This run uses the IHP SG13G2 PDK with a modified .lib file. The gates' delay, capacitance and power values were changed, so the results differ from those of the original IHP SG13G2. The other PDK files (.lef, .gds, wire RC) are unchanged.

`src/rtl/gray_subtractor_pipe_if.sv`:
```
// Operand/result handshake bundle for the Gray-code subtractor pipeline.
// Carries the input valid/ready pair, both Gray operands, and the result channel.
// The master side drives operands and out_ready; the slave side is the subtractor.
interface gray_subtractor_pipe_if #(
    parameter int N = 4
);
    logic         in_valid;
    logic         in_ready;
    logic [N-1:0] in_a;
    logic [N-1:0] in_b;
    logic         out_valid;
    logic         out_ready;
    logic [N-1:0] diff;
    logic         borrow;

    modport master (
        output in_valid, in_a, in_b, out_ready,
        input  in_ready, out_valid, diff, borrow
    );

    modport slave (
        input  in_valid, in_a, in_b, out_ready,
        output in_ready, out_valid, diff, borrow
    );
endinterface

```
`src/rtl/gray_subtractor_pipe.sv`:
```
// Purpose: Gray-coded A-B with borrow flag; optional GRAY_SUB_ABS_EN gives |A-B| (sign-magnitude).
// Latency: 2 cycles (S1 Gray->binary decode, S2 subtract + binary->Gray encode), 1 pair/cycle.
// Backpressure: in_ready = !s1_valid || !s2_valid || out_ready; full pipe holds 2 pairs, outputs stable while stalled.
module gray_subtractor_pipe #(
    parameter int N = 4
) (
    input  logic                   clk,
    input  logic                   rst_n,
    gray_subtractor_pipe_if.slave  bus,
    output logic                   busy
);

    // MSB-first Gray decode: each binary bit is the XOR of all Gray bits at or above it.
    function automatic logic [N-1:0] gray2bin(input logic [N-1:0] g);
        logic [N-1:0] b;
        b[N-1] = g[N-1];
        for (int i = N - 2; i >= 0; i--) begin
            b[i] = b[i+1] ^ g[i];
        end
        return b;
    endfunction

    function automatic logic [N-1:0] bin2gray(input logic [N-1:0] b);
        logic [N-1:0] g;
        g[N-1] = b[N-1];
        for (int i = N - 2; i >= 0; i--) begin
            g[i] = b[i+1] ^ b[i];
        end
        return g;
    endfunction

    logic         s1_valid_q, s1_valid_d;
    logic [N-1:0] s1_a_q, s1_b_q;
    logic         s2_valid_q, s2_valid_d;
    logic [N-1:0] diff_q, diff_d;
    logic         borrow_q, borrow_d;
    logic         s2_free, s1_adv, in_xfer;
    logic [N:0]   d_full;
    logic [N-1:0] mag;

    assign s2_free      = !s2_valid_q || bus.out_ready;
    assign s1_adv       = s1_valid_q && s2_free;
    assign bus.in_ready = !s1_valid_q || s2_free;
    assign in_xfer      = bus.in_valid && bus.in_ready;

    assign bus.out_valid = s2_valid_q;
    assign bus.diff      = diff_q;
    assign bus.borrow    = borrow_q;
    assign busy          = s1_valid_q || s2_valid_q;

    // Stage-valid next state and the S2 arithmetic on the decoded operands.
    always_comb begin
        s1_valid_d = in_xfer || (s1_valid_q && !s1_adv);
        s2_valid_d = s1_adv || (s2_valid_q && !bus.out_ready);
        d_full     = {1'b0, s1_a_q} - {1'b0, s1_b_q};
        borrow_d   = d_full[N];
`ifdef GRAY_SUB_ABS_EN
        // Negative result: re-subtract the other way so diff carries the magnitude.
        mag        = borrow_d ? (s1_b_q - s1_a_q) : d_full[N-1:0];
`else
        mag        = d_full[N-1:0];
`endif
        diff_d     = bin2gray(mag);
    end

    // Pipeline registers; data only moves on a transfer so stalled stages hold their contents.
    always_ff @(posedge clk) begin
        if (!rst_n) begin
            s1_valid_q <= 1'b0;
            s1_a_q     <= '0;
            s1_b_q     <= '0;
            s2_valid_q <= 1'b0;
            diff_q     <= '0;
            borrow_q   <= 1'b0;
        end else begin
            s1_valid_q <= s1_valid_d;
            s2_valid_q <= s2_valid_d;
            if (in_xfer) begin
                s1_a_q <= gray2bin(bus.in_a);
                s1_b_q <= gray2bin(bus.in_b);
            end
            if (s1_adv) begin
                diff_q   <= diff_d;
                borrow_q <= borrow_d;
            end
        end
    end

endmodule

```
`src/flat_wrapper.sv`:
```
// flat-port wrapper written by rule: the top's interface ports become plain ports
module gray_subtractor_pipe_flat 
#(
    parameter int N = 4
)
  (clk, rst_n, busy, bus_in_valid, bus_in_a, bus_in_b, bus_out_ready, bus_in_ready, bus_out_valid, bus_diff, bus_borrow);
  gray_subtractor_pipe_if #(.N(N)) bus_i ();
  input  logic clk;
  input  logic rst_n;
  output logic busy;
  input wire logic [$bits(bus_i.in_valid)-1:0] bus_in_valid;
  input wire logic [$bits(bus_i.in_a)-1:0] bus_in_a;
  input wire logic [$bits(bus_i.in_b)-1:0] bus_in_b;
  input wire logic [$bits(bus_i.out_ready)-1:0] bus_out_ready;
  output wire logic [$bits(bus_i.in_ready)-1:0] bus_in_ready;
  output wire logic [$bits(bus_i.out_valid)-1:0] bus_out_valid;
  output wire logic [$bits(bus_i.diff)-1:0] bus_diff;
  output wire logic [$bits(bus_i.borrow)-1:0] bus_borrow;
  assign bus_i.in_valid = bus_in_valid;
  assign bus_i.in_a = bus_in_a;
  assign bus_i.in_b = bus_in_b;
  assign bus_i.out_ready = bus_out_ready;
  assign bus_in_ready = bus_i.in_ready;
  assign bus_out_valid = bus_i.out_valid;
  assign bus_diff = bus_i.diff;
  assign bus_borrow = bus_i.borrow;
  gray_subtractor_pipe #(.N(N)) u_core (.clk(clk), .rst_n(rst_n), .bus(bus_i), .busy(busy));
endmodule
```
`config.mk`:
```
export PLATFORM = ihp-sg13g2
export DESIGN_NAME = gray_subtractor_pipe_flat
export DESIGN_NICKNAME = d
export VERILOG_FILES = /design/src/rtl/gray_subtractor_pipe_if.sv /design/src/rtl/gray_subtractor_pipe.sv /design/src/flat_wrapper.sv
export SDC_FILE = /design/constraint.sdc
export NUM_CORES = 1
export LEC_CHECK = 0
export BUFFER_PORTS_ARGS = -buffer_cell sg13g2_buf_1
export CAP_MARGIN = 5
export CORE_MARGIN = 18
export CORE_UTILIZATION = 41
export DETAILED_ROUTE_END_ITERATION = 8
export LIB_FILES = /design/modified/sg13g2_stdcell_typ_1p20V_25C.lib
export PLACE_DENSITY_LB_ADDON = 0.15
export SYNTH_ARGS = -nofsm -noshare
export SYNTH_HDL_FRONTEND = slang
export SYNTH_SLANG_ARGS = --single-unit
```
`constraint.sdc`:
```
create_clock -name clk -period 1 [get_ports clk]
set_input_delay 0 -clock clk [delete_from_list [all_inputs] [get_ports clk]]
set_output_delay 0 -clock clk [all_outputs]
set_load 0.02 [all_outputs]
```
`ihp-sg13g2_excerpts/config.mk`:
```
# Excerpt of ihp-sg13g2/config.mk
# A value set with ?= is a default, which the design's own settings replace.
export DONT_USE_CELLS += \
sg13g2_lgcp_1 \
sg13g2_sighold \
sg13g2_slgcp_1 \
sg13g2_dfrbp_2
export MIN_ROUTING_LAYER    ?= Metal2
export MAX_ROUTING_LAYER    ?= Metal5
```
`ihp-sg13g2_excerpts/tech.lef`:
```
# Excerpt of ihp-sg13g2/lef/sg13g2_tech.lef
LAYER Metal1
  TYPE ROUTING ;
  DIRECTION HORIZONTAL ;
  PITCH 0.42 ;
  WIDTH 0.16 ;
END Metal1
LAYER Metal2
  TYPE ROUTING ;
  DIRECTION VERTICAL ;
  PITCH 0.48 ;
  WIDTH 0.20 ;
END Metal2
LAYER Metal3
  TYPE ROUTING ;
  DIRECTION HORIZONTAL ;
  PITCH 0.42 ;
  WIDTH 0.20 ;
END Metal3
LAYER Metal4
  TYPE ROUTING ;
  DIRECTION VERTICAL ;
  PITCH 0.48 ;
  WIDTH 0.20 ;
END Metal4
LAYER Metal5
  TYPE ROUTING ;
  DIRECTION HORIZONTAL ;
  PITCH 0.42 ;
  WIDTH 0.20 ;
END Metal5
# Excerpt of ihp-sg13g2/lef/sg13g2_stdcell.lef
SITE CoreSite
  CLASS CORE ;
  SIZE 0.48 BY 3.78 ;
END CoreSite
```
`ihp-sg13g2_excerpts/setRC.tcl`:
```
# Excerpt of ihp-sg13g2/setRC.tcl
# Resistance in kohm and capacitance in pF, per um of wire. Final timing uses extracted values instead.
set_layer_rc -layer Metal2 -resistance 2.53519E-03 -capacitance 1.69121E-04
set_layer_rc -layer Metal3 -resistance 1.54329E-03 -capacitance 1.82832E-04
set_layer_rc -layer Metal4 -resistance 6.31424E-04 -capacitance 1.66454E-04
set_layer_rc -layer Metal5 -resistance 6.84051E-04 -capacitance 8.57431E-05
set_wire_rc -signal -resistance 2.07259E-03 -capacitance 1.73072E-04
set_wire_rc -clock -resistance 2.48603E-03 -capacitance 1.44812E-04
```
`ihp-sg13g2_excerpts/modified/cells.lib`:
```
/* Modified .lib (not the original IHP SG13G2 values) */
/* An excerpt, not the whole library; the values are the modified ones that the flow read. It holds,
   for a selection of cell families, the type with the most instances after synthesis of run 1. It
   also covers part of the worst setup path after synthesis of run 1. Some of that path's arcs have
   their delay table, with only the index points near the path's slews and loads. Further tables are
   examples, with their first few index points only. Other cells, attributes and tables are omitted.
   */
/* /design/modified/sg13g2_stdcell_typ_1p20V_25C.lib (modified) */
library (sg13g2_stdcell_typ_1p20V_25C) {
  delay_model : table_lookup;
  capacitive_load_unit (1,pf);
  leakage_power_unit : "1pW";
  time_unit : "1ns";
  voltage_unit : "1V";
  nom_voltage : 1.2;
  power_lut_template (POWER_7x7ds1) {
    variable_1 : input_transition_time;
    variable_2 : total_output_net_capacitance;
  }
  lu_table_template (TIMING_DELAY_7x7ds1) {
    variable_1 : input_net_transition;
    variable_2 : total_output_net_capacitance;
  }
  power_lut_template (passive_POWER_7x1ds1) {
    variable_1 : input_transition_time;
  }
  cell (sg13g2_a21oi_1) {
    area : 9.072;
    cell_leakage_power : 184.308;
    pin (Y) {
      direction : "output";
      function : "!((A1*A2)+B1)";
      max_capacitance : 0.3;
      timing () {
        related_pin : "A1";
        timing_sense : negative_unate;
        timing_type : combinational;
        cell_rise (TIMING_DELAY_7x7ds1) {
          index_1 ("0.0186, 0.0966, 0.174");
          index_2 ("0.001, 0.0234, 0.039");
          values ( \
            "0.03659, 0.139388, 0.209614", \
            "0.0566653, 0.164706, 0.235263", \
            "0.0676545, 0.185993, 0.257447" \
          );
        }
      }
      internal_power () {
        related_pin : "B1";
        rise_power (POWER_7x7ds1) {
          index_1 ("0.0186, 0.0966");
          index_2 ("0.001, 0.0234");
          values ( \
            "0.00209454, 0.00251245", \
            "0.00203902, 0.00228001" \
          );
        }
      }
    }
    pin (A1) {
      direction : "input";
      capacitance : 0.00259197;
    }
    pin (A2) {
      direction : "input";
      capacitance : 0.00262256;
    }
    pin (B1) {
      direction : "input";
      capacitance : 0.00247533;
    }
  }
  cell (sg13g2_and2_1) {
    area : 9.072;
    cell_leakage_power : 143.114;
    pin (X) {
      direction : "output";
      function : "(A*B)";
      max_capacitance : 0.3;
      timing () {
        related_pin : "B";
        timing_sense : positive_unate;
        timing_type : combinational;
        cell_rise (TIMING_DELAY_7x7ds1) {
          index_1 ("0.0186, 0.0966");
          index_2 ("0.001, 0.0234");
          values ( \
            "0.0538569, 0.106177", \
            "0.0773543, 0.130275" \
          );
        }
      }
    }
    pin (A) {
      direction : "input";
      capacitance : 0.00233916;
    }
    pin (B) {
      direction : "input";
      capacitance : 0.00233323;
    }
  }
  cell (sg13g2_buf_2) {
    area : 9.072;
    cell_leakage_power : 228.747;
    pin (X) {
      direction : "output";
      function : "A";
      max_capacitance : 0.6;
      timing () {
        related_pin : "A";
        timing_sense : positive_unate;
        timing_type : combinational;
        cell_rise (TIMING_DELAY_7x7ds1) {
          index_1 ("0.0186, 0.0966, 0.174");
          index_2 ("0.001, 0.0468");
          values ( \
            "0.0527042, 0.11863", \
            "0.0878979, 0.15484", \
            "0.110669, 0.179003" \
          );
        }
        cell_fall (TIMING_DELAY_7x7ds1) {
          index_1 ("0.0186, 0.0966");
          index_2 ("0.001, 0.0468");
          values ( \
            "0.0573848, 0.115214", \
            "0.091489, 0.15054" \
          );
        }
      }
    }
    pin (A) {
      direction : "input";
      capacitance : 0.00214779;
    }
  }
  cell (sg13g2_dfrbpq_1) {
    area : 48.9888;
    cell_leakage_power : 617.724;
    pin (Q) {
      direction : "output";
      function : "IQ";
      max_capacitance : 0.3;
      timing () {
        related_pin : "CLK";
        timing_sense : non_unate;
        timing_type : rising_edge;
        cell_fall (TIMING_DELAY_7x7ds1) {
          index_1 ("0.0186, 0.0966");
          index_2 ("0.001, 0.0234, 0.039");
          values ( \
            "0.121885, 0.165203, 0.192547", \
            "0.151596, 0.195014, 0.222466" \
          );
        }
      }
    }
    pin (CLK) {
      direction : "input";
      capacitance : 0.00293586;
      internal_power () {
        rise_power (passive_POWER_7x1ds1) {
          index_1 ("0.0186, 0.0966");
          values ( \
            "0.0111573, 0.0107671" \
          );
        }
      }
    }
    pin (D) {
      direction : "input";
      capacitance : 0.0015048;
    }
    pin (RESET_B) {
      direction : "input";
      capacitance : 0.00539186;
    }
    ff (IQ,IQN) {
      clear : "RESET_B'";
      clocked_on : "CLK";
      next_state : "D";
    }
  }
  cell (sg13g2_inv_1) {
    area : 5.4432;
    cell_leakage_power : 82.5342;
    pin (Y) {
      direction : "output";
      function : "!(A)";
      max_capacitance : 0.3;
      timing () {
        related_pin : "A";
        timing_sense : negative_unate;
        timing_type : combinational;
        cell_rise (TIMING_DELAY_7x7ds1) {
          index_1 ("0.0186, 0.0966");
          index_2 ("0.001, 0.0234, 0.039");
          values ( \
            "0.0154235, 0.0636727, 0.0961028", \
            "0.0298751, 0.0955342, 0.129256" \
          );
        }
      }
    }
    pin (A) {
      direction : "input";
      capacitance : 0.00226529;
    }
  }
  cell (sg13g2_nand2_1) {
    area : 7.2576;
    cell_leakage_power : 108.869;
    pin (Y) {
      direction : "output";
      function : "!(A*B)";
      max_capacitance : 0.3;
      timing () {
        related_pin : "B";
        timing_sense : negative_unate;
        timing_type : combinational;
        cell_fall (TIMING_DELAY_7x7ds1) {
          index_1 ("0.0186, 0.0966");
          index_2 ("0.001, 0.0234");
          values ( \
            "0.0347103, 0.126893", \
            "0.0590975, 0.163409" \
          );
        }
      }
    }
    pin (A) {
      direction : "input";
      capacitance : 0.00227988;
    }
    pin (B) {
      direction : "input";
      capacitance : 0.00235271;
    }
  }
  cell (sg13g2_nand3b_1) {
    area : 12.7008;
    pin (Y) {
      direction : "output";
      function : "!(!A_N*B*C)";
      max_capacitance : 0.3;
      timing () {
        related_pin : "C";
        timing_sense : negative_unate;
        timing_type : combinational;
        cell_rise (TIMING_DELAY_7x7ds1) {
          index_1 ("0.0186, 0.0966, 0.174");
          index_2 ("0.001, 0.0234");
          values ( \
            "0.0311945, 0.0951602", \
            "0.0615056, 0.138449", \
            "0.0790494, 0.173721" \
          );
        }
      }
    }
    pin (A_N) {
      direction : "input";
      capacitance : 0.00175582;
    }
    pin (B) {
      direction : "input";
      capacitance : 0.00234874;
    }
    pin (C) {
      direction : "input";
      capacitance : 0.00236197;
    }
  }
  cell (sg13g2_nor2_1) {
    area : 7.2576;
    cell_leakage_power : 111.117;
    pin (Y) {
      direction : "output";
      function : "!(A+B)";
      max_capacitance : 0.3;
      timing () {
        related_pin : "A";
        timing_sense : negative_unate;
        timing_type : combinational;
        cell_rise (TIMING_DELAY_7x7ds1) {
          index_1 ("0.0186, 0.0966, 0.174");
          index_2 ("0.001, 0.0234");
          values ( \
            "0.0293635, 0.121042", \
            "0.0459274, 0.142828", \
            "0.0549276, 0.161837" \
          );
        }
      }
    }
    pin (A) {
      direction : "input";
      capacitance : 0.00237173;
    }
    pin (B) {
      direction : "input";
      capacitance : 0.00227687;
    }
  }
  cell (sg13g2_o21ai_1) {
    area : 9.072;
    cell_leakage_power : 130.439;
    pin (Y) {
      direction : "output";
      function : "!((A1+A2)*B1)";
      max_capacitance : 0.3;
      timing () {
        related_pin : "A1";
        timing_sense : negative_unate;
        timing_type : combinational;
        cell_rise (TIMING_DELAY_7x7ds1) {
          index_1 ("0.0186, 0.0966");
          index_2 ("0.001, 0.0234, 0.039");
          values ( \
            "0.0608258, 0.203501, 0.301195", \
            "0.086767, 0.232989, 0.330942" \
          );
        }
      }
    }
    pin (A1) {
      direction : "input";
      capacitance : 0.00293325;
    }
    pin (A2) {
      direction : "input";
      capacitance : 0.00290632;
    }
    pin (B1) {
      direction : "input";
      capacitance : 0.00279238;
    }
  }
  cell (sg13g2_or2_1) {
    area : 9.072;
    cell_leakage_power : 89.6181;
    pin (X) {
      direction : "output";
      function : "(A+B)";
      max_capacitance : 0.3;
      timing () {
        related_pin : "A";
        timing_sense : positive_unate;
        timing_type : combinational;
        cell_rise (TIMING_DELAY_7x7ds1) {
          index_1 ("0.0186, 0.0966, 0.174");
          index_2 ("0.001, 0.0234, 0.039");
          values ( \
            "0.0580577, 0.126011, 0.170747", \
            "0.0963363, 0.164829, 0.209619", \
            "0.121022, 0.19041, 0.235158" \
          );
        }
      }
    }
    pin (A) {
      direction : "input";
      capacitance : 0.00234531;
    }
    pin (B) {
      direction : "input";
      capacitance : 0.00218226;
    }
  }
  cell (sg13g2_tiehi) {
    area : 7.2576;
    cell_leakage_power : 51.6788;
    pin (L_HI) {
      direction : "output";
      function : "1";
    }
  }
  cell (sg13g2_xnor2_1) {
    area : 14.5152;
    cell_leakage_power : 179.186;
    pin (Y) {
      direction : "output";
      function : "!(A^B)";
      max_capacitance : 0.3;
      timing () {
        related_pin : "A";
        timing_sense : non_unate;
        timing_type : combinational;
        cell_rise (TIMING_DELAY_7x7ds1) {
          index_1 ("0.0186, 0.0966");
          index_2 ("0.001, 0.0234");
          values ( \
            "0.0582038, 0.199464", \
            "0.0876734, 0.233884" \
          );
        }
      }
      internal_power () {
        related_pin : "B";
        rise_power (POWER_7x7ds1) {
          index_1 ("0.0186, 0.0966");
          index_2 ("0.001, 0.0234");
          values ( \
            "0.00596599, 0.0059412", \
            "0.0057131, 0.00583134" \
          );
        }
      }
    }
    pin (A) {
      direction : "input";
      capacitance : 0.00579044;
    }
    pin (B) {
      direction : "input";
      capacitance : 0.00524096;
    }
  }
}
```
# results with the modified .lib
# Use of the excerpt's cells after synthesis of run 1
# cell n area_um2
set synth_cells_by_type {}
lappend synth_cells_by_type {dfrbpq_1 15 734.8}
lappend synth_cells_by_type {nand2_1 13 94.3}
lappend synth_cells_by_type {a21oi_1 12 108.9}
lappend synth_cells_by_type {xnor2_1 10 145.2}
lappend synth_cells_by_type {o21ai_1 6 54.4}
lappend synth_cells_by_type {inv_1 6 32.7}
lappend synth_cells_by_type {nor2_1 4 29.0}
lappend synth_cells_by_type {and2_1 3 27.2}
lappend synth_cells_by_type {buf_2 3 27.2}
lappend synth_cells_by_type {nand3b_1 2 25.4}
lappend synth_cells_by_type {or2_1 2 18.1}
lappend synth_cells_by_type {tiehi 1 7.3}
lappend synth_cells_by_type {{types not in the excerpt (11)} 30 306.6}
lappend synth_cells_by_type {total 107 1611.2}

# Slew, load and delay along the worst setup path after synthesis of run 1
# OpenSTA, ideal clock, no wires.
dict set report synth_launch {
  path_kind {register to register}
  launch_clk_at_ns 0.0000
}
# cell arc edges input_transition_ns fanout output_load_pF arc_delay_ns
set synth_path_arcs {}
lappend synth_path_arcs {dfrbpq_1 CLK->Q rise->fall 0.0000 4 0.0269 0.1642}
lappend synth_path_arcs {nand3b_1 C->Y fall->rise 0.0704 1 0.0022 0.0552}
lappend synth_path_arcs {buf_2 A->X rise->rise 0.0399 5 0.0300 0.1042}
lappend synth_path_arcs {nand2_1 B->Y rise->fall 0.0675 5 0.0107 0.0934}
lappend synth_path_arcs {buf_2 A->X fall->fall 0.0749 10 0.0237 0.1111}
lappend synth_path_arcs {o21ai_1 A1->Y fall->rise 0.0469 1 0.0024 0.0791}
lappend synth_path_arcs {and2_1 B->X rise->rise 0.0582 1 0.0015 0.0669}
dict set report synth_capture {
  t_arrival_ns 0.6742
  required_time_ns 0.9093
  setup_slack_ns 0.2351
}

# results with the modified .lib
==> results of run 1 <==
-- state kept, by name (all words and copies together) (netlist names) --
register and flops:
u_core.bus.borrow 1, u_core.s1_b_q 4, u_core.s1_valid_q 1, u_core.bus.out_valid 1, u_core.bus.diff 4, u_core.s1_a_q 4
-- layer usage --
metal   track usage  part of all wire  vias up
Metal3       0.0701              0.44        7
Metal4            0             0.026        0
Metal1            -                 -      437
Metal2        0.107              0.53      289
Metal5            0                 0        -
-- cell usage after synthesis, drive strengths merged --
cell,count,share of area
dfrbpq,15,0.46
nand2,13,0.059
a21oi,12,0.068
nand2b,10,0.056
xnor2,10,0.090
inv,6,0.020
o21ai,6,0.034
nand3,5,0.028
nor2b,5,0.033
buf,4,0.021
nor2,4,0.018
and2,3,0.017
a221oi,2,0.018
and3,2,0.016
nand3b,2,0.016
nor3,2,0.011
or2,2,0.011
a21o,1,0.0079
nand4,1,0.0068
or3,1,0.0090
tiehi,1,0.0045
-- layout make-up --
| class | count | area (µm²) | area share |
|---|---|---|---|
| Multi-Input combinational cell | 81 | 802 | 0.410 |
| Tie cell | 15 | 109 | 0.0557 |
| Timing Repair Buffer | 27 | 216 | 0.110 |
| Inverter | 6 | 32.7 | 0.0167 |
| Clock buffer | 6 | 59.9 | 0.0306 |
| Sequential cell | 15 | 735 | 0.376 |
-- placed cells by master (no fill, tap or decap), types with 3 or more instances in the layout --
cell / count
dfrbpq_1: 15
and2_1: 3
tiehi: 15
buf_2: 6
o21ai_1: 6
nand3_1: 5
buf_1: 24
xnor2_1: 10
a21oi_1: 12
nand2b_1: 10
nor2b_1: 3
nor2_1: 4
inv_1: 6
nand2_1: 13
-- what timing repair did --
item	CTS	global route
setup buffers	0	2
hold buffers	2	0
gates resized for setup	0	0
hold endpoints to repair	2	0
endpoints found under the setup margin	0	1
-- per-stage QoR --
stage          total power, µW  utilization  setup WS, ps
2_1_floorplan             1050            -           235
3_3_place_gp              1090        0.489           138
5_1_grt                   1400        0.518          62.9
6_report                  1330        0.518           127
3_5_place_dp              1100        0.489          97.2
4_1_cts                   1340        0.513          88.2
-- logic make-up (layout without fill, tap and decap cells) --
logic type                after synthesis  after routing  synth area share
other                                   1             15           0.00450
AOI/OAI and AO/OA                      21             21             0.127
DFF                                    15             15             0.456
xor gates and xnor gates               10             10            0.0901
and+or+nand+nor                        50             50             0.280
buffers and inverters                  10             39            0.0417
-- path summary, 6_finish.rpt --
check | start | slack (ps) | to
worst min-delay path | bus_in_a[3] | 10 | u_core.s1_a_q[3]
worst min register to register | u_core.bus.diff[1] | 230 | u_core.bus.diff[1]
worst max register to register | u_core.s1_b_q[1] | 170 | u_core.bus.diff[2]
worst max-delay path | bus_in_b[3] | 130 | u_core.s1_b_q[0]
-- critical path, stage by stage --
cell and delay (ps):
dlygate4sd3_1 330, buf_1 80, xnor2_1 120, xnor2_1 140, xnor2_1 120, o21ai_1 80, and2_1 70
-- power by group through the flow --
stage | logic, µW | clock network (µW) | registers, µW
finish | 200 | 234 | 892
global placement | 191 | 0 | 901
CTS | 198 | 247 | 892
floorplan | 142 | 0 | 910
detailed placement | 194 | 0 | 904
global route | 230 | 275 | 896
==> results.py, run 1 <==
metrics = {
    "outcome": {
        "status": "finished, final reports clean",
    },
    "placement": {
        "place_inst": 140,
        "placed_area_um2": 1850,
        "gp_congestion": 0.494,
        "portBuffers": 19,
    },
    "power": {
        "p_per_area_nw_per_um2": 679,
        "leakagePower_uw": 0.114,
        "clockPowerShare": 0.176,
        "comb_power_share": 0.151,
        "peakVddDrop_mv": 5.71,
        "power_switching_uw": 260,
        "switching_share": 0.196,
        "p_seq_frac": 0.673,
        "p_int_uw": 1070,
    },
    "detailed_routing": {
        "drtAntennaViolNets": 0,
        "wl_metal3_um": 1140,
        "metal2_length_um": 1360,
        "wl_metal4_um": 68,
        "wire_per_inst_um": 17.1,
        "drtIter0Drc": 21,
        "vias": 733,
        "dr.pass1.iters": 4,
        "totalWireLength_um": 2570,
        "remaining_drc_errors": 0,
        "vias_per_cell": 4.89,
    },
    "cts": {
        "cts_tree": "done",
        "cts_buffers": 5,
        "root_buffer": "buf_2",
        "clk_latency_ps": 170,
        "clock_path_buffers": 2,
        "clock_sinks": 15,
        "h-tree-depth": 2,
        "clkTransAtPathRegs_ps": 40,
    },
    "cells_and_area": {
        "syn_to_final_growth_pct": 21.3,
        "final_area_um2": 1950,
        "nNetsFinal": 163,
        "layout.cells.non_filler": 150,
        "fillers": 236,
        "drive_gt1_frac": 0.0667,
        "diodes": 0,
    },
    "grt": {
        "grt_max_degree": 9,
        "grt_overflow": 0,
        "track_usage": 0.0431,
        "grt_pass1_vias": 777,
        "grt_pass1_wl_um": 4390,
        "antenna_found_initial": 0,
    },
    "setup_path": {
        "crit_arrival_ps": 950,
        "worstPathRequired_ps": 1080,
        "cp-start-kind": "input port",
        "worst_r2r_path_depth": 6,
        "worstSetupEndpointType": "register",
        "path_max_fanout": 2,
        "worstSetupPathType": "input port to register",
    },
    "logic_synthesis": {
        "syn_area_um2": 1610,
        "ys_ff_latch": 15,
        "yosys_warnings": 1,
        "ys_types": 23,
        "syn_area_per_cell_um2": 15.1,
        "synth-seq-area-share": 0.456,
        "syn-instance-count": 107,
    },
    "timing": {
        "min_period_over_period": 0.873,
        "whs_ps": 12.2,
        "tightest_slew_ps": 154,
        "max_slew_margin": 0.939,
        "fin_crit_ps": 873,
        "drv_fanout": 0,
        "rsz0062_at_grt": "no",
        "drv_slew": 0,
        "hold_viol_final": 0,
        "setup_viol": 0,
        "fin_worst_skew_ps": 5.42,
        "setup_tns_ps": 0,
        "fmax_ghz": 1.15,
    },
    "floorplan": {
        "start_util": 0.427,
        "io_pins": 20,
        "coreArea_um2": 3770,
        "nWellTaps": 0,
        "die_y_um": 98.7,
        "dieArea_um2": 9740,
        "die_width_um": 98.7,
        "rows": 16,
    },
    "hold_path": {
        "min_path_type": "input port to register",
        "hold_depth": 3,
    },
    "job": {
        "cap_violations": 0,
    },
}
Note: power is estimated with default switching activity, not from simulation.
==> run 2: changes to the inputs <==
--- a/config.mk
+++ b/config.mk
@@ -7,9 +7,9 @@
 export LEC_CHECK = 0
 export BUFFER_PORTS_ARGS = -buffer_cell sg13g2_buf_1
 export CAP_MARGIN = 5
-export CORE_MARGIN = 18
-export CORE_UTILIZATION = 41
+export CORE_AREA = 18 18 81 84
 export DETAILED_ROUTE_END_ITERATION = 8
+export DIE_AREA = 0 0 99 102
 export LIB_FILES = /design/modified/sg13g2_stdcell_typ_1p20V_25C.lib
 export PLACE_DENSITY_LB_ADDON = 0.15
 export SYNTH_ARGS = -nofsm -noshare
# results with the modified .lib
==> run 2 against run 1 <==
Effect of this change:
- worst setup slack better by 2.8 ps
- total power hardly changed
- count of clock-buffer cells in the layout stayed put
==> results.py, run 2 (synthesized netlist as in run 1, its figures left out) <==
metrics = {
    "outcome": {
        "status": "finished, final reports clean",
    },
    "power": {
        "leakagePower_uw": 0.128,
        "p_total_uw": 1330,
        "peakVddDrop_mv": 6.42,
        "p_per_area_nw_per_um2": 681,
    },
    "cts": {
        "cts_buffers": 5,
        "clkTransAtPathRegs_ps": 50,
        "clock_path_buffers": 2,
        "cts_tree": "done",
        "clk_latency_ps": 170,
        "cts_resized": 0,
        "clock_sinks": 15,
        "root_buffer": "buf_2",
        "h-tree-depth": 2,
    },
    "timing": {
        "whs_ps": 11.6,
        "fin_worst_skew_ps": 5.71,
        "hold_viol_final": 0,
        "setup_viol": 0,
        "drv_fanout": 0,
        "fmax_ghz": 1.15,
        "min_period_over_period": 0.870,
        "drv_slew": 0,
        "tightest_slew_ps": 167,
        "max_slew_margin": 0.933,
        "fin_crit_ps": 870,
        "rsz0062_at_grt": "no",
        "setup_tns_ps": 0,
    },
    "cells_and_area": {
        "diodes": 0,
        "nNetsFinal": 162,
        "layout_commonest_cell": "buf_1",
        "drive_gt1_frac": 0.0671,
        "final_core_util": 0.486,
        "fillers": 247,
        "layout_common_cells": "buf_1 (23), dfrbpq_1 (15), tiehi (15)",
        "syn_to_final_growth_pct": 20.8,
    },
    "setup_path": {
        "slowest_stage": "dlygate4sd3_1",
        "max_stage_delay_ps": 340,
        "path_max_fanout": 2,
        "r2r_setup_slack_ps": 190,
        "worst_r2r_path_depth": 6,
        "r2r_start": "u_core.s1_b_q[0]",
        "crit_buf_inv": 2,
        "reg2reg_to": "u_core.bus.diff[2]",
        "worst_path_most_repeated_cell": "xnor2_1",
        "crit_arrival_ps": 950,
        "worstSetupEndpointType": "register",
        "cp-start-kind": "input port",
        "path_cells": "dlygate4sd3_1 > buf_1 > xnor2_1 > xnor2_1 > xnor2_1 > o21ai_1 > and2_1",
        "worstSetupPathType": "input port to register",
        "crit_family": "buffers and inverters",
        "worstPathRequired_ps": 1080,
    },
    "floorplan": {
        "die_y_um": 102,
        "start_util": 0.402,
        "rows": 17,
        "dieArea_um2": 10100,
        "coreArea_um2": 4010,
        "io_pins": 20,
        "die_width_um": 99,
        "nWellTaps": 0,
    },
    "hold_path": {
        "min_path_type": "input port to register",
        "hold_depth": 3,
        "hp-start": "bus_in_b[3]",
        "min_to": "u_core.s1_b_q[3]",
    },
    "detailed_routing": {
        "wl_metal4_um": 68,
        "drtAntennaViolNets": 0,
        "remaining_drc_errors": 0,
        "wire_per_inst_um": 16.8,
        "wl_metal3_um": 1140,
        "metal2_length_um": 1300,
        "dr.pass1.iters": 4,
        "vias_per_cell": 5.01,
        "drtIter0Drc": 41,
        "totalWireLength_um": 2500,
        "vias": 747,
    },
    "grt": {
        "grt_max_degree": 9,
        "track_usage": 0.0397,
        "grt_overflow": 0,
        "antenna_found_initial": 0,
        "grt_pass1_wl_um": 4240,
        "grt_pass1_vias": 770,
    },
    "placement": {
        "portBuffers": 19,
        "gp_congestion": 0.510,
        "hpwl_um": 2020,
    },
    "job": {
        "cap_violations": 0,
    },
}
==> run 2: cell count changes in the layout (fill, tap and decap cells not counted), sizes merged <==
cell,change
buf,-1
==> run 2: tightest hold or removal path, cell delays in order <==
cell	delay, ps
buf_1	70
nand3_1	50
a21oi_1	40
==> run 2: power by group <==
group          internal [µW]  total (µW)  switching [µW]
clock                   98.3         237             139
sequential               873         892            19.1
combinational           93.5         197             103
==> run 2: routing by layer <==
metal / share of wire / vias to the layer above / track usage
Metal4: 0.027 / 0 / 0
Metal1: - / 434 / -
Metal5: 0 / - / 0
Metal3: 0.45 / 12 / 0.0624
Metal2: 0.52 / 301 / 0.100
==> run 2: layout make-up <==
type	instances	area, µm²	area share
Clock buffer	6	59.9	0.0308
Inverter	6	32.7	0.0168
Multi-Input combinational cell	81	802	0.412
Sequential cell	15	735	0.377
Tie cell	15	109	0.0559
Timing Repair Buffer	26	209	0.107
==> run 2: worst max-delay path by stage <==
stage	start	end	slack, ps	cells past startpoint
after floorplan	u_core.bus.out_valid	u_core.s1_a_q[0]	240	6
after global placement	u_core.s1_b_q[0]	u_core.bus.diff[2]	130	5
after detailed placement	u_core.s1_b_q[0]	u_core.bus.diff[2]	90	5
after CTS	u_core.s1_b_q[0]	u_core.bus.diff[2]	90	5
after global routing	bus_in_a[3]	u_core.s1_a_q[0]	80	7
final	bus_in_a[3]	u_core.s1_a_q[0]	130	7
==> run 2: timing repair <==
| action | 4_1_cts | 5_1_grt |
|---|---|---|
| endpoints found under the hold margin | 2 | 0 |
| setup endpoints to repair | 0 | 1 |
| hold buffers | 2 | 0 |
| setup buffers | 0 | 1 |
==> run 2: stage by stage <==
| step | setup WS (ps) | cells | instance area, µm² |
|---|---|---|---|
| 5_1_grt | 76.3 | 149 | 1950 |
| 6_report | 130 | 149 | 1950 |
| 4_1_cts | 88.9 | 148 | 1940 |
| 3_3_place_gp | 131 | 140 | 1850 |
| 3_5_place_dp | 93.5 | 140 | 1850 |
| 2_1_floorplan | 235 | 121 | 1710 |
==> run 3: changes to the inputs <==
--- a/config.mk
+++ b/config.mk
@@ -5,13 +5,16 @@
 export SDC_FILE = /design/constraint.sdc
 export NUM_CORES = 1
 export LEC_CHECK = 0
+export ABC_CLOCK_PERIOD_IN_PS = 1000
 export BUFFER_PORTS_ARGS = -buffer_cell sg13g2_buf_1
 export CAP_MARGIN = 5
 export CORE_AREA = 18 18 81 84
 export DETAILED_ROUTE_END_ITERATION = 8
 export DIE_AREA = 0 0 99 102
+export GPL_TIMING_DRIVEN = 1
 export LIB_FILES = /design/modified/sg13g2_stdcell_typ_1p20V_25C.lib
 export PLACE_DENSITY_LB_ADDON = 0.15
+export REMOVE_ABC_BUFFERS = 1
 export SYNTH_ARGS = -nofsm -noshare
 export SYNTH_HDL_FRONTEND = slang
 export SYNTH_SLANG_ARGS = --single-unit
# results with the modified .lib
==> run 3 against run 2 <==
Effect of this change:
- count of clock-buffer cells in the layout is the same
- final cell count grew 2.0%
- sequential power is essentially flat
- clock skew shrank 1.0 ps
- non-clock buffer count grew 3
- via count grew 2.8%
- core utilization grew 0.81 points
- combinational power grew 4%
- worst setup slack lost 20 ps
- largest cell class unchanged
==> results.py, run 3 (synthesized netlist as in run 1, its figures left out) <==
metrics = {
    "detailed_routing": {
        "vias_per_cell": 5.05,
        "vias": 768,
        "totalWireLength_um": 2680,
        "dr.pass1.iters": 4,
        "drtAntennaViolNets": 0,
        "wire_per_inst_um": 17.6,
        "drtIter0Drc": 92,
        "remaining_drc_errors": 0,
    },
    "timing": {
        "rsz0062_at_grt": "no",
        "drv_slew": 0,
        "setup_tns_ps": 0,
        "tightest_slew_ps": 160,
        "hold_viol_final": 0,
        "setup_viol": 0,
        "drv_fanout": 0,
        "fin_crit_ps": 890,
        "min_period_over_period": 0.890,
        "worst_slack_ps": 110,
        "fin_worst_skew_ps": 4.67,
        "fmax_ghz": 1.12,
        "max_slew_margin": 0.936,
    },
    "setup_path": {
        "worst_path_most_repeated_cell": "xnor2_1",
        "cp-start-kind": "input port",
        "crit_buf_inv": 2,
        "worstPathRequired_ps": 1080,
        "slowest_stage": "dlygate4sd3_1",
        "max_stage_delay_ps": 340,
        "worstSetupEndpointType": "register",
        "crit_family": "buffers and inverters",
        "worstSetupPathType": "input port to register",
        "crit_arrival_ps": 970,
        "path_max_fanout": 2,
        "path_cells": "dlygate4sd3_1 > buf_1 > xnor2_1 > xnor2_1 > xnor2_1 > o21ai_1 > and2_1",
    },
    "floorplan": {
        "nWellTaps": 0,
        "coreArea_um2": 4010,
        "rows": 17,
        "start_util": 0.402,
        "io_pins": 20,
        "die_width_um": 99,
        "die_y_um": 102,
        "dieArea_um2": 10100,
    },
    "cells_and_area": {
        "final_area_um2": 1980,
        "final_core_util": 0.494,
        "drive_gt1_frac": 0.0724,
        "layout.cells.non_filler": 152,
        "diodes": 0,
        "layout_common_cells": "buf_1 (24), dfrbpq_1 (15), tiehi (15)",
        "nNetsFinal": 165,
        "layout_commonest_cell": "buf_1",
        "syn_to_final_growth_pct": 22.9,
    },
    "cts": {
        "clock_path_buffers": 2,
        "root_buffer": "buf_2",
        "cts_resized": 0,
        "cts_tree": "done",
        "clock_sinks": 15,
        "clkTransAtPathRegs_ps": 50,
        "cts_buffers": 5,
        "h-tree-depth": 2,
        "clk_latency_ps": 170,
    },
    "grt": {
        "grt_overflow": 0,
        "grt_max_degree": 9,
        "grt_pass1_vias": 794,
        "track_usage": 0.0428,
        "grt_pass1_wl_um": 4550,
        "antenna_found_initial": 0,
    },
    "power": {
        "p_per_area_nw_per_um2": 672,
        "leakagePower_uw": 0.123,
        "peakVddDrop_mv": 8.48,
    },
    "placement": {
        "place_inst": 141,
        "placed_area_um2": 1850,
        "hpwl_um": 2090,
        "dpl_worst_slack_ps": 99.3,
        "gp_congestion": 0.512,
        "portBuffers": 19,
    },
    "job": {
        "cap_violations": 0,
    },
    "hold_path": {
        "min_path_type": "input port to register",
    },
    "outcome": {
        "status": "finished, final reports clean",
    },
}
run 3: cell count changes in the layout (fill, tap and decap cells not counted), sizes merged:
cell         delta
buf             +2
dlygate4sd3     +1
run 3: path summary, 6_finish.rpt:
check	slack, ps	end	start	cells after the start
worst max-delay path	110	u_core.s1_b_q[0]	bus_in_b[3]	7
worst min-delay path	40	u_core.bus.out_valid	rst_n	3
worst max register to register	170	u_core.bus.diff[2]	u_core.s1_a_q[1]	6
worst min register to register	230	u_core.bus.diff[1]	u_core.bus.diff[1]	2
run 3: worst register-to-register path: cells and delay by family, from the launching register on:
kind | cells | stage delay, ps
flip-flops | 1 | 170
buffers and inverters | 2 | 160
AO/OA/AOI/OAI | 3 | 320
AND/OR/NAND/NOR | 1 | 80
run 3: metrics by stage:
stage               hold WS, ps  total power, µW
CTS                        35.7             1340
finish                     39.9             1330
global placement            159             1090
global route               39.4             1410
detailed placement          160             1100
floorplan                  63.7             1050
run 3: timing repair:
item                                    in CTS  in global routing
endpoints found under the setup margin       0                  2
endpoints found under the hold margin        3                  0
hold buffers                                 3                  0
setup buffers                                0                  2
run 3: routing by layer:
metal	up-vias	global-route usage	wire (µm)
Metal1	441	-	-
Metal2	312	0.113	1540
Metal3	15	0.0632	1080
Metal4	0	0	55
Metal5	-	0	0
run 3: where the power goes:
part	switching [µW]	internal [µW]
Combinational	108	97.1
Sequential	18.7	873
Clock	136	98.2
run 3: layout make-up:
type,instances,area (µm²)
multi-input cells,81,802
fillers,262,2030
clock buffers,6,59.9
inverters,6,32.7
tie cells,15,109
flip-flops and latches,15,735
repair buffers,29,241
